**src/rtl/fetch_pkg.sv**
```systemverilog
// Shared types and constants for the fetch sequencer.
package fetch_pkg;

  // Sequencer control states.
  typedef enum logic [2:0] {
    S_INIT  = 3'd0,
    S_FETCH = 3'd1,
    S_ISSUE = 3'd2,
    S_REDIR = 3'd3,
    S_HALT  = 3'd4
  } fetch_state_t;

  // Address the PC is cleared to and the reset value of address registers.
  localparam logic [31:0] RESET_VECTOR = '0;

endpackage

```
**src/rtl/fetch_timeout_counter.sv**
```systemverilog
// Counts consecutive unacknowledged fetch cycles; expired_o marks the last allowed one.
module fetch_timeout_counter #(
  parameter int unsigned TIMEOUT = 16
) (
  input  logic clk,
  input  logic reset_n,
  input  logic clear_i,
  input  logic inc_i,
  output logic expired_o
);

  localparam int unsigned CNT_W = $clog2(TIMEOUT);

  logic [CNT_W-1:0] cnt_q, cnt_d;
  logic             expired_q, expired_d;

  // Next count: clear wins, increment saturates at the expiry value.
  always_comb begin
    cnt_d = cnt_q;
    if (clear_i) begin
      cnt_d = '0;
    end else if (inc_i && !expired_q) begin
      cnt_d = cnt_q + CNT_W'(1);
    end
    expired_d = (cnt_d == CNT_W'(TIMEOUT - 1));
  end

  // Counter and registered expiry flag.
  always_ff @(posedge clk or negedge reset_n) begin
    if (!reset_n) begin
      cnt_q     <= '0;
      expired_q <= 1'b0;
    end else begin
      cnt_q     <= cnt_d;
      expired_q <= expired_d;
    end
  end

  assign expired_o = expired_q;

endmodule

```
**src/rtl/fetch_sequencer.sv**
```systemverilog
// Drives the PC register and the instruction-fetch handshake, buffers one
// instruction for decode, applies execute redirects and stops at a halt PC.
module fetch_sequencer
  import fetch_pkg::*;
#(
  parameter int unsigned          ADDR_W    = 32,
  parameter logic [ADDR_W-1:0]    HALT_ADDR = ADDR_W'(32'h0000_004C),
  parameter int unsigned          TIMEOUT   = 16
) (
  input  logic              clk,
  input  logic              reset_n,
  input  logic [ADDR_W-1:0] pc,
  output logic              pc_clk_enable,
  output logic              pc_reset,
  output logic              pc_src,
  output logic [ADDR_W-1:0] pc_target,
  output logic              imem_req,
  output logic [ADDR_W-1:0] imem_addr,
  input  logic              imem_ack,
  input  logic [31:0]       imem_rdata,
  output logic              instr_valid,
  input  logic              instr_ready,
  output logic [31:0]       instr,
  output logic [ADDR_W-1:0] instr_pc,
  input  logic              stall,
  input  logic              redirect_valid,
  input  logic [ADDR_W-1:0] redirect_target,
  output logic              halted,
  output logic              fetch_error,
  output logic [31:0]       issued_count
);

  fetch_state_t      state_q, state_d;
  logic [31:0]       instr_q, instr_d;
  logic [ADDR_W-1:0] instr_pc_q, instr_pc_d;
  logic [31:0]       count_q, count_d;
  logic              redir_pend_q, redir_pend_d;
  logic [ADDR_W-1:0] tgt_q, tgt_d;
  logic              halted_q, halted_d;
  logic              fetch_error_q, fetch_error_d;
  logic              imem_req_q, imem_req_d;

  logic              to_clear, to_inc, to_expired;

  fetch_timeout_counter #(
    .TIMEOUT (TIMEOUT)
  ) u_timeout (
    .clk       (clk),
    .reset_n   (reset_n),
    .clear_i   (to_clear),
    .inc_i     (to_inc),
    .expired_o (to_expired)
  );

  // Next-state, register updates and the combinational PC/decode strobes.
  always_comb begin
    state_d       = state_q;
    instr_d       = instr_q;
    instr_pc_d    = instr_pc_q;
    count_d       = count_q;
    redir_pend_d  = redir_pend_q;
    tgt_d         = tgt_q;
    halted_d      = halted_q;
    fetch_error_d = fetch_error_q;
    pc_clk_enable = 1'b0;
    pc_reset      = 1'b0;
    pc_src        = 1'b0;
    pc_target     = '0;
    instr_valid   = 1'b0;
    to_clear      = 1'b1;
    to_inc        = 1'b0;

    unique case (state_q)
      S_INIT: begin
        pc_reset      = 1'b1;
        pc_clk_enable = 1'b1;
        state_d       = S_FETCH;
      end
      S_FETCH: begin
        to_clear = imem_ack;
        to_inc   = !imem_ack;
        // Newest redirect wins while the fetch is outstanding.
        if (redirect_valid) begin
          redir_pend_d = 1'b1;
          tgt_d        = redirect_target;
        end
        if (imem_ack) begin
          if (redir_pend_q || redirect_valid) begin
            state_d = S_REDIR;
          end else begin
            instr_d    = imem_rdata;
            instr_pc_d = pc;
            state_d    = S_ISSUE;
          end
        end else if (to_expired) begin
          fetch_error_d = 1'b1;
          halted_d      = 1'b1;
          state_d       = S_HALT;
        end
      end
      S_ISSUE: begin
        instr_valid = !stall && !redirect_valid;
        // A redirect squashes the buffered instruction even under stall.
        if (redirect_valid) begin
          pc_clk_enable = 1'b1;
          pc_src        = 1'b1;
          pc_target     = redirect_target;
          state_d       = S_FETCH;
        end else if (instr_valid && instr_ready) begin
          count_d = count_q + 32'd1;
          if (instr_pc_q == HALT_ADDR) begin
            halted_d = 1'b1;
            state_d  = S_HALT;
          end else begin
            pc_clk_enable = 1'b1;
            state_d       = S_FETCH;
          end
        end
      end
      S_REDIR: begin
        pc_clk_enable = 1'b1;
        pc_src        = 1'b1;
        pc_target     = redirect_valid ? redirect_target : tgt_q;
        redir_pend_d  = 1'b0;
        state_d       = S_FETCH;
      end
      S_HALT: begin
        state_d = S_HALT;
      end
      default: begin
        state_d = S_INIT;
      end
    endcase

    imem_req_d = (state_d == S_FETCH);
  end

  // State, instruction buffer, counters and sticky status.
  always_ff @(posedge clk or negedge reset_n) begin
    if (!reset_n) begin
      state_q       <= S_INIT;
      instr_q       <= '0;
      instr_pc_q    <= ADDR_W'(RESET_VECTOR);
      count_q       <= '0;
      redir_pend_q  <= 1'b0;
      tgt_q         <= ADDR_W'(RESET_VECTOR);
      halted_q      <= 1'b0;
      fetch_error_q <= 1'b0;
      imem_req_q    <= 1'b0;
    end else begin
      state_q       <= state_d;
      instr_q       <= instr_d;
      instr_pc_q    <= instr_pc_d;
      count_q       <= count_d;
      redir_pend_q  <= redir_pend_d;
      tgt_q         <= tgt_d;
      halted_q      <= halted_d;
      fetch_error_q <= fetch_error_d;
      imem_req_q    <= imem_req_d;
    end
  end

  assign imem_addr    = (state_q == S_FETCH) ? pc : '0;
  assign imem_req     = imem_req_q;
  assign instr        = instr_q;
  assign instr_pc     = instr_pc_q;
  assign halted       = halted_q;
  assign fetch_error  = fetch_error_q;
  assign issued_count = count_q;

endmodule
```
**config.mk**
```make
export PLATFORM = asap7
export DESIGN_NAME = fetch_sequencer
export DESIGN_NICKNAME = d
export VERILOG_FILES = /design/src/rtl/fetch_pkg.sv /design/src/rtl/fetch_timeout_counter.sv /design/src/rtl/fetch_sequencer.sv
export SDC_FILE = /design/constraint.sdc
export NUM_CORES = 1
export LEC_CHECK = 0
export BUFFER_PORTS_ARGS = -buffer_cell BUFx3_ASAP7_75t_R
export CORE_ASPECT_RATIO = 1.5
export CORE_MARGIN = 0.5
export CORE_UTILIZATION = 44
export CORNER = TC
export CTS_CLUSTER_DIAMETER = 40
export DETAILED_ROUTE_END_ITERATION = 6
export GPL_ROUTABILITY_DRIVEN = 0
export HOLD_SLACK_MARGIN = 10.0
export PLACE_DENSITY = 0.71
export SETUP_SLACK_MARGIN = 2.0
export SLEW_MARGIN = 20
export SYNTH_ARGS = -nofsm -noshare
export SYNTH_HDL_FRONTEND = slang
export SYNTH_SLANG_ARGS = --single-unit
```
**constraint.sdc**
```tcl
# times in ps, capacitances in fF
create_clock -name clk -period 850 [get_ports clk]
set_input_delay 42.5 -clock clk [delete_from_list [all_inputs] [get_ports clk]]
set_output_delay 42.5 -clock clk [all_outputs]
set_load 2 [all_outputs]
```
==> results by group, run 1 <==
Timing
  – Slew margin rel.: roughly 20%
  – Fin. max-slew vios: 0
  – Final hold violations: 0
  – Min setup slack post-route: around 350 ps
  – Clock skew: ~5.2 ps
  – Period minus WS final: between 400 and 500 ps
  – Final TNS setup: 0 ps
  – RSZ-0062 raised after global routing: no
  – Worst slew pin tran: 256.7 ps
  – Max Fclk: 2.010 GHz
  – Tcrit/Tclk final: about three fifths
  – Final setup violating endpoints: 0

Placed design
  – HPWL after detailed placement: approximately 1700 um
  – Place WS: between 300 and 400 ps
  – Number of port buffers: around 270
  – DP Area: between 100 and 150 um2

Global routing
  – Vias in the first global route: about 9100
  – Largest net degree at the start of global routing: between 100 and 150
  – Global route total overflow: 0
  – Global Route Usage Sum: between 10% and 20%
  – First-pass GRT wire length: 4219 um

Drt
  – Iteration count of the initial detailed-routing pass: 4
  – M3 WL: 1366 um
  – Initial DRC Count: 222
  – Routed WL: 2590 um
  – DR DRC count: 0
  – Via Count: 9351
  – WL M4: ~250 um
  – WL M2: 869 um
  – DR WL/cell: about 1.7 um
  – Routed Antenna Nets: 0
  – Via density: between 6 and 7

Finish
  – Most common cell after layout, fill and taps aside: BUFx3
  – Share of cells above drive strength 1: 44.59%
  – Area growth from synthesis to layout: 50.41%
  – Design area: roughly 160 um2
  – Most frequent cells in the layout: BUFx3, BUFx2, DFFASRHQNx1, TIEHIx1, INVx1
  – Antenna Cells: 0
  – Final net count: approximately 1500
  – Final core utilization: around two thirds

Die
  – Initial Util: between 40% and 50%
  – Die ar.: 274.1 um2
  – Die Ht: approximately 20 um
  – Core area: between 200 and 250 um2
  – Num ports: ~270
  – Site Rows: 70
  – Die W: about 14 um

CTS
  – Post_cts resized: 0
  – Clk sinks: between 100 and 150
  – CTS tree: done
  – Clock Latency Late Sink: approximately 85 ps
  – CTS max path bufs: 2
  – H-tree levels: 4
  – CTS Root Buffer Type: BUFx4
  – Total CTS buffers: 17
  – Clk slew on worst S/H paths: between 10 and 15 ps

Worst setup path
  – Crit path max fanout: 18
  – Crit. End Element: primary output
  – Crit path DAT: ~460 ps
  – Crit Path Class: register to primary output
  – Critical Path Source Type: register
  – Critical Path RT: about 800 ps

Power
  – VDD IR max: 1875 uV
  – Leakage: between 100 and 150 nW
  – Sw Ratio: between 30 and 40%
  – Sw Pwr: ~0.00035 W
  – P_int: 0.0006364 W
  – Sequential Power Share: 32.1%
  – Pwr/cell area: 6176 nW/um2
  – Combinational share of power: between 40% and 50%
  – Clk network pwr share: about 20%

Logic synthesis
  – Warnings from Yosys: 1
  – Post-synthesis cell type count: 27
  – Seq/Total Area, Yosys: between 40% and 50%
  – Mapped cell area: roughly 110 um2
  – Avg Inst Size Synth: 0.1390 um2
  – #FFs+latches synth: 140
  – Cells after Synth: 764

Min path
  – Worst Hold Class: input port to async pin

Outcome
  – Status: complete, no violations

Run
  – Max_cap viols: 0
-- worst max-delay path, cell delays in order (launching register included) --
cell and delay [ps]:
DFFASRHQNx1 79, INVx1 26, NAND2x1 95, BUFx3 71, INVx1 22, AND4x1 26
AO21x1 23, BUFx3 20
-- layer usage --
metal,part of all wire [%],vias up,GRT usage (%)
M5,4.1,0,4.365
M7,0,-,0
M1,-,3579,-
M3,53,605,24.04
M6,0,0,0
M2,34,5015,24.72
M4,9.5,152,3.939
-- registers in the layout, summed over array words and instances, names as in the netlist, 3 cells and up --
signal,count
issued_count,32
instr_pc,32
state_q,3
tgt_q,32
u_timeout.cnt_q,4
instr,32
-- power by group through the flow --
stage                     registers [W]  logic, W  clock network, W
after CTS                      0.000316  0.000459          0.000202
final                          0.000316  0.000470          0.000200
after detailed placement       0.000319  0.000426                 0
after global routing           0.000320  0.000491          0.000209
after global placement         0.000318  0.000424                 0
after floorplan                0.000314  0.000286                 0
-- metrics by stage --
step	hold slack (ps)	power, W	std cells
after CTS	10.07	0.0009771	1518
after global placement	56.25	0.0007426	1268
after detailed placement	58.71	0.0007458	1268
after global routing	10.75	0.001020	1535
final	10.56	0.0009866	1535
after floorplan	21.34	0.0006004	903
-- what timing repair did --
action                    in CTS  in global routing
setup buffers                  0                  0
hold endpoints to repair     178                 15
hold buffers                 218                 15
-- synthesized netlist by cell type, drive strengths merged --
master | number | share of area [%]
OR5 | 5 | 0.55
TIEHI | 1 | 0.041
OR3 | 61 | 5.0
OA21 | 9 | 0.86
BUF | 51 | 3.7
AO21 | 99 | 8.2
AND4 | 8 | 0.77
OAI21 | 4 | 0.44
NOR2 | 41 | 3.4
DFFASRHQN | 140 | 50
AOI21 | 32 | 3.5
XNOR2 | 27 | 4.1
OR4 | 12 | 1.2
AO22 | 1 | 0.12
INV | 113 | 4.7
AND2 | 38 | 3.1
AND5 | 5 | 0.55
OR2 | 4 | 0.33
OA211 | 1 | 0.11
NOR3 | 1 | 0.15
NAND2 | 39 | 3.2
AND3 | 70 | 5.8
XOR2 | 2 | 0.30
-- cell type report --
| cell class | count | area, um2 |
|---|---|---|
| fill | 1194 | 79.07 |
| clock buffer | 26 | 4.957 |
| clock inverter | 6 | 0.5395 |
| timing repair buffer | 511 | 41.79 |
| tap | 140 | 4.082 |
| sequential | 140 | 53.07 |
| tie | 140 | 6.124 |
| inverter | 113 | 4.972 |
| multi-input combinational | 459 | 44.22 |
-- final timing paths --
check / from / end / slack [ps] / cells after the start
setup reg to reg: state_q[0] / tgt_q[30] / 432 / 8
setup / recovery: state_q[1] / pc_clk_enable / 352 / 7
min in group clk: instr_ready / state_q[0] / 18 / 4
hold / removal: reset_n / u_timeout.cnt_q[0] / 11 / 3
max in group asynchronous: reset_n / issued_count[16] / 674 / 4
hold reg to reg: fetch_error / fetch_error / 57 / 1
-- logic make-up (layout without fill, tap and decap cells) --
group | after synthesis | in the layout | share of synthesized area (%)
AO/OA/AOI/OAI | 146 | 146 | 13.21
XOR/XNOR | 29 | 29 | 4.420
buffers and inverters | 164 | 656 | 8.360
flip-flops | 140 | 140 | 49.97
other | 1 | 140 | 0.04118
AND/OR/NAND/NOR | 284 | 284 | 24.01
No activity file was read; power rests on OpenSTA's default activity.
==> inputs of run 2 (changes only) <==
==> constraint.sdc (replaced) <==
# times in ps, capacitances in fF
create_clock -name clk -period 504 [get_ports clk]
set_input_delay 25.2 -clock clk [delete_from_list [all_inputs] [get_ports clk]]
set_output_delay 25.2 -clock clk [all_outputs]
set_load 2 [all_outputs]
==> run 2 against run 1 <==
Net effect: cell count up 6.1%; sequential power increased by 69%; worst hold slack improved by 3.4 ps; utilization up 2.9 points; largest power group unchanged; global-route usage rose by 0.095 points; register-to-register slack got worse by 270 ps; worst setup slack worse by 240 ps; clock skew about the same; routed wire length is 6.7% higher.
==> results by group, run 2 (synthesis gave the netlist of run 1 again) <==
Drt
  – Via Count: 9916 (+6.0%)
  – Routed Antenna Nets: 0 (unchanged)
  – Via density: 6.087 (about the same)
  – DR WL/cell: 1.696 um (+0.52%)
  – Routed WL: 2763 um (+6.7%)
  – DR DRC count: 0 (unchanged)
  – Iteration count of the initial detailed-routing pass: 4 (unchanged)
  – Initial DRC Count: 247 (+11%)

Placed design
  – Placed Cells: 1269 (+0.079%)
  – HPWL after detailed placement: 1684 um (-1.4%)
  – Number of port buffers: 268 (unchanged)

Worst setup path
  – Critical Path Max Stage Delay: 86 ps (-10 ps)
  – Crit. End Element: primary output
  – R2R Path End: issued_count[9]
  – Reg2reg setup slack: 160 ps (-272 ps)
  – Crit Path Class: register to primary output
  – Worst Reg-to-Reg Cells: 5 (-3)
  – Critical Path Source Type: register
  – Crit path DAT: 362 ps (-93 ps)
  – Critical Path RT: 479 ps (-329 ps)
  – Crit path max fanout: 49 (+31)
  – Worst R2R Start: state_q[2]
  – CP cell instances: AND3x1 > BUFx3 > BUFx16f > BUFx16f > AND2x2 > BUFx3
  – CP max-delay cell: DFFASRHQNx1

Global routing
  – Global Route Usage Sum: 11.72% (+0.095 points)
  – Largest net degree at the start of global routing: 100 (-0.99%)
  – Global route total overflow: 0 (unchanged)
  – First-pass GRT wire length: 4248 um (+0.69%)
  – Vias in the first global route: 9167 (+0.49%)

CTS
  – CTS Root Buffer Type: BUFx4
  – Total CTS buffers: 17 (unchanged)
  – Clock Latency Late Sink: 85 ps (about the same)
  – H-tree levels: 4 (unchanged)
  – Clk sinks: 140 (unchanged)
  – CTS tree: done
  – Hold-fix buffers, CTS: 262 (+20%)
  – Clk slew on worst S/H paths: 16 ps (about the same)
  – CTS max path bufs: 2 (unchanged)
  – Setup bufs post-CTS: 0 (unchanged)

Min path
  – Hold Path Origin: imem_ack
  – Worst Hold Class: input port to register
  – WHS Path Cells: 5
  – Worst Hold Endpoint: fetch_error

Timing
  – Final TNS setup: 0 ps (unchanged)
  – Period minus WS final: just under 400 ps
  – Tcrit/Tclk final: approximately three quarters
  – Slew margin rel.: 26.71% (+6.9 points)
  – Clock skew: 5.142 ps (-0.02846 ps)
  – Fin. max-slew vios: 0 (unchanged)
  – Final setup violating endpoints: 0 (unchanged)
  – Final hold violations: 0 (unchanged)
  – Worst slew pin tran: 234.5 ps (-22.21 ps)
  – RSZ-0062 raised after global routing: no
  – Max Fclk: ~2.6 GHz

Outcome
  – Status: complete, no violations

Die
  – Site Rows: 70 (unchanged)
  – Core area: 238.8 um2 (unchanged)
  – Die W: 13.69 um (unchanged)
  – Die Ht: 20.03 um (unchanged)
  – Initial Util: 44.47% (unchanged)
  – Die ar.: 274.1 um2 (unchanged)
  – Num ports: 269 (unchanged)

Finish
  – Layout fillers: 1189 (-0.42%)
  – FF+latch area: 53.07 um2 (unchanged)
  – Antenna Cells: 0 (unchanged)
  – Most frequent cells in the layout: BUFx2, BUFx3, DFFASRHQNx1, TIEHIx1, INVx1
  – Final net count: 1578 (+6.3%)
  – Most common cell after layout, fill and taps aside: BUFx2
  – Fin cells: 1629 (+6.1%)
  – Area of the multi-input gates: 44.22 um2 (unchanged)
  – Share of cells above drive strength 1: 48.09% (+3.5 points)
  – Area growth from synthesis to layout: 56.82%
  – Final core utilization: 69.74% (+2.9 points)

Power
  – VDD IR max: 3372 uV (+80%)
  – Pwr/cell area: 10180 nW/um2 (+65%)
  – Leakage: 134.2 nW (+8.2%)

Run
  – Max_cap viols: 0 (unchanged)
## run 2: routing by layer
metal | routed length (um) | global-route usage (%)
M3 | 1453 | 24.38
M5 | 127 | 4.380
M2 | 885 | 24.26
M7 | 0 | 0
M4 | 297 | 4.482
M6 | 0 | 0
## run 2: final cells by class
type | count | share of cell area [%]
Clock buffer | 24 | 2.749
Timing Repair Buffer | 605 | 29.34
Multi-Input combinational cell | 459 | 26.55
Sequential cell | 140 | 31.86
Tie cell | 140 | 3.676
Clock inverter | 8 | 0.3852
Tap cell | 140 | 2.451
Inverter | 113 | 2.985
## run 2: stage by stage
stage	setup slack, ps	instance area [um2]	hold WS (ps)	total power (W)
2_1_floorplan	188.5	112.3	4.037	0.001013
3_3_place_gp	164.2	136.8	49.95	0.001255
3_5_place_dp	161.6	136.8	50.09	0.001259
4_1_cts	77.71	161.3	-30.55	0.001661
5_1_grt	101.9	166.6	10.06	0.001749
6_report	116.9	166.6	13.93	0.001696
## run 2: critical path: cells and delay by family, from the launching register on
kind / cells / cell delay, ps
buffers and inverters: 4 / 108
and+or+nand+nor: 2 / 69
DFF: 1 / 86
## run 2: where the power goes
group | total, W | switching, W | internal, W
registers | 0.000534 | 0.0000707 | 0.000463
clock network | 0.000324 | 0.000133 | 0.000192
logic | 0.000838 | 0.000403 | 0.000435
## run 2: how the worst max path moves through the flow
stage                               start               end  cells after the start  slack (ps)
after floorplan           issued_count[6]  issued_count[30]                      6         188
after global placement         state_q[2]   issued_count[9]                      5         164
after detailed placement       state_q[2]   issued_count[9]                      5         162
after CTS                      state_q[2]      imem_addr[0]                      4          78
after global routing           state_q[2]     imem_addr[15]                      6         102
final                          state_q[2]     imem_addr[15]                      6         117
==> inputs of run 3 (changes only) <==
==> constraint.sdc (replaced) <==
# times in ps, capacitances in fF
create_clock -name clk -period 370 [get_ports clk]
set_input_delay 18.5 -clock clk [delete_from_list [all_inputs] [get_ports clk]]
set_output_delay 18.5 -clock clk [all_outputs]
set_load 2 [all_outputs]
==> run 3 against run 2 <==
Net effect: clock skew rose by 1.4 ps; die area did not move; flip-flop and latch count stayed put; count of clock-buffer cells in the layout grew 1; largest power group unchanged; total power up 39%; critical path depth fell by 1; non-clock buffer count increased by 44; cell count increased by 2.7%; sequential share of layout area down 0.60 points; utilization grew 1.3 points; routed wire length is 4.7% higher; register-to-register slack lost 130 ps.
==> results by group, run 3 (synthesis gave the netlist of run 1 again) <==
Outcome
  – Status: complete, no violations

Placed design
  – HPWL after detailed placement: 1713 um (+1.7%)
  – DP Area: 137.7 um2 (+0.66%)
  – Placed Cells: 1276 (+0.55%)
  – Number of port buffers: 268 (unchanged)

CTS
  – CTS Root Buffer Type: BUFx4
  – Clk slew on worst S/H paths: 15 ps (about the same)
  – Clock Latency Late Sink: 85 ps (about the same)
  – Total CTS buffers: 17 (unchanged)
  – H-tree levels: 4 (unchanged)
  – Clk sinks: 140 (unchanged)
  – Setup bufs post-CTS: 0 (unchanged)
  – CTS max path bufs: 2 (unchanged)
  – CTS tree: done

Timing
  – Clock skew: 6.518 ps (+1.376 ps)
  – Final hold violations: 0 (unchanged)
  – Fin. max-slew vios: 0 (unchanged)
  – RSZ-0062 raised after global routing: no
  – Final TNS setup: 0 ps (unchanged)
  – Slew margin rel.: 38.57% (+12 points)
  – Worst slew pin tran: 196.6 ps (-37.93 ps)
  – Period minus WS final: about 350 ps
  – Final setup violating endpoints: 0 (unchanged)
  – Max Fclk: 2.843 GHz
  – Tcrit/Tclk final: a little over nine tenths

Worst setup path
  – Crit path to: imem_addr[18]
  – Critical Path Max Stage Delay: 66 ps (-20 ps)
  – Worst Reg-to-Reg Cells: 7 (+2)
  – Crit path buffers/inverters: 3 (-1)
  – Cell mode on critical path: BUFx3
  – Crit path max fanout: 39 (-20%)
  – Critical Path Source Type: register
  – Top Family by Delay on Critical Path: buffers and inverters
  – Critical path depth: 5 (-1)
  – Critical Path RT: 352 ps (-127 ps)
  – Crit path DAT: 333 ps (-29 ps)
  – Worst R2R Start: state_q[2]
  – Reg2reg setup slack: 30 ps (-130 ps)
  – R2R Path End: tgt_q[6]
  – CP max-delay cell: DFFASRHQNx1
  – Crit Path Class: register to primary output
  – CP cell instances: BUFx3 > AND3x1 > BUFx12 > AND2x2 > BUFx3
  – Crit. End Element: primary output
  – Crit path from: state_q[2]

Run
  – Max_cap viols: 0 (unchanged)

Power
  – Clk network pwr share: 18.9% (-0.2 points)
  – Leakage: 137.9 nW (+2.7%)
  – P_int: 0.001512 W (+39%)
  – Sw Pwr: 0.0008428 W (+39%)
  – Sequential Power Share: 30.9% (-0.6 points)
  – Pwr/cell area: 13870 nW/um2 (+36%)
  – Sw Ratio: 35.80% (+0.049 points)
  – VDD IR max: 5603 uV (+66%)
  – Combinational share of power: 50.3% (+0.9 points)

Drt
  – Via Count: 10260 (+3.5%)
  – WL M4: 294 um (-1.0%)
  – Iteration count of the initial detailed-routing pass: 4 (unchanged)
  – Initial DRC Count: 215 (-13%)
  – Routed Antenna Nets: 0 (unchanged)
  – WL M2: 906 um (+2.4%)
  – M3 WL: 1546 um (+6.4%)
  – DR DRC count: 0 (unchanged)
  – Routed WL: 2894 um (+4.7%)
  – DR WL/cell: 1.730 um (+2.0%)
  – Via density: 6.133 (+0.76%)

Finish
  – Fin cells: 1673 (+2.7%)
  – Area growth from synthesis to layout: 59.81%
  – Share of cells above drive strength 1: 49.58% (+1.5 points)
  – Final net count: 1622 (+2.8%)
  – Layout fillers: 1127 (-5.2%)
  – Most frequent cells in the layout: BUFx2, BUFx3, DFFASRHQNx1, TIEHIx1, INVx1
  – Design area: 169.7 um2 (+1.9%)
  – Antenna Cells: 0 (unchanged)
  – Final core utilization: 71.07% (+1.3 points)
  – Most common cell after layout, fill and taps aside: BUFx2

Global routing
  – Largest net degree at the start of global routing: 79 (-21%)
  – First-pass GRT wire length: 4400 um (+3.6%)
  – Global route total overflow: 0 (unchanged)
  – M3 usage: 25.72% (+1.3 points)
  – Vias in the first global route: 9444 (+3.0%)
  – M2 usage: 24.66% (+0.40 points)
  – M4 Use GR: 4.154% (-0.33 points)
  – Global Route Usage Sum: 12.16% (+0.44 points)
  – Top Usage Layer GRT: M3

Die
  – Die Ht: 20.03 um (unchanged)
  – Initial Util: 44.47% (unchanged)
  – Die ar.: 274.1 um2 (unchanged)
  – Site Rows: 70 (unchanged)
  – Num ports: 269 (unchanged)
  – Core area: 238.8 um2 (unchanged)
  – Die W: 13.69 um (unchanged)

Min path
  – Worst Hold Class: input port to register
==> run 3: cell count changes in the layout (fill, tap and decap cells not counted), sizes merged <==
cell and delta:
BUF +45, INV -1
==> run 3: area by class of cell <==
cell class              instances  area (um2)  share of cell area [%]
flip-flops and latches        140       53.07                   31.27
well taps                     140       4.082                   2.405
tie cells                     140       6.124                   3.608
multi-input cells             459       44.22                   26.05
clock buffers                  25       4.651                   2.740
repair buffers                649       52.01                   30.64
inverters                     113       4.972                   2.929
clock inverters                 7      0.6124                  0.3608
==> run 3: worst min-delay path by stage <==
stage                         from            to  slack, ps  cells past startpoint
global placement           reset_n  instr_pc[19]         19                      1
CTS                         pc[21]  instr_pc[21]        -38                      3
finish                      pc[27]  instr_pc[27]         16                      6
global route        imem_rdata[19]     instr[19]         11                      6
detailed placement         reset_n  instr_pc[19]         19                      1
floorplan                  reset_n   fetch_error         -3                      0
==> run 3: worst register-to-register path: stages, from the launching register on <==
cell and delay [ps]:
DFFASRHQNx1 66, BUFx3 30, AND3x1 48, AND2x2 67, BUFx10 55, NOR2x1 25
AO21x1 23, BUFx2 18
==> run 3: metrics by stage <==
step	setup slack, ps	hold WS, ps	total power (W)
final	18.22	16.36	0.002355
after global routing	7.436	10.93	0.002428
after CTS	6.119	-37.74	0.002305
after detailed placement	37.82	19.22	0.001719
after global placement	42.39	19.04	0.001716
after floorplan	54.47	-2.663	0.001379
==> run 3: routing by layer <==
| layer | up-vias | part of all wire, % |
|---|---|---|
| M1 | 3855 | - |
| M2 | 5478 | 31 |
| M3 | 760 | 53 |
| M4 | 168 | 10 |
| M5 | 0 | 5.1 |
| M6 | 0 | 0 |
| M7 | - | 0 |
==> run 3: power by group through the flow <==
| stage | sequential, W | combinational (W) | clock, W |
|---|---|---|---|
| after floorplan | 0.000721 | 0.000658 | 0 |
| after global placement | 0.000730 | 0.000986 | 0 |
| after detailed placement | 0.000732 | 0.000987 | 0 |
| after CTS | 0.000724 | 0.00113 | 0.000449 |
| after global routing | 0.000735 | 0.00123 | 0.000462 |
| final | 0.000726 | 0.00118 | 0.000444 |
==> run 3: repair_timing <==
action / CTS / global route
gates resized for setup: 0 / 4
hold buffers: 263 / 101
hold endpoints to repair: 249 / 59
setup endpoints to repair: 0 / 51
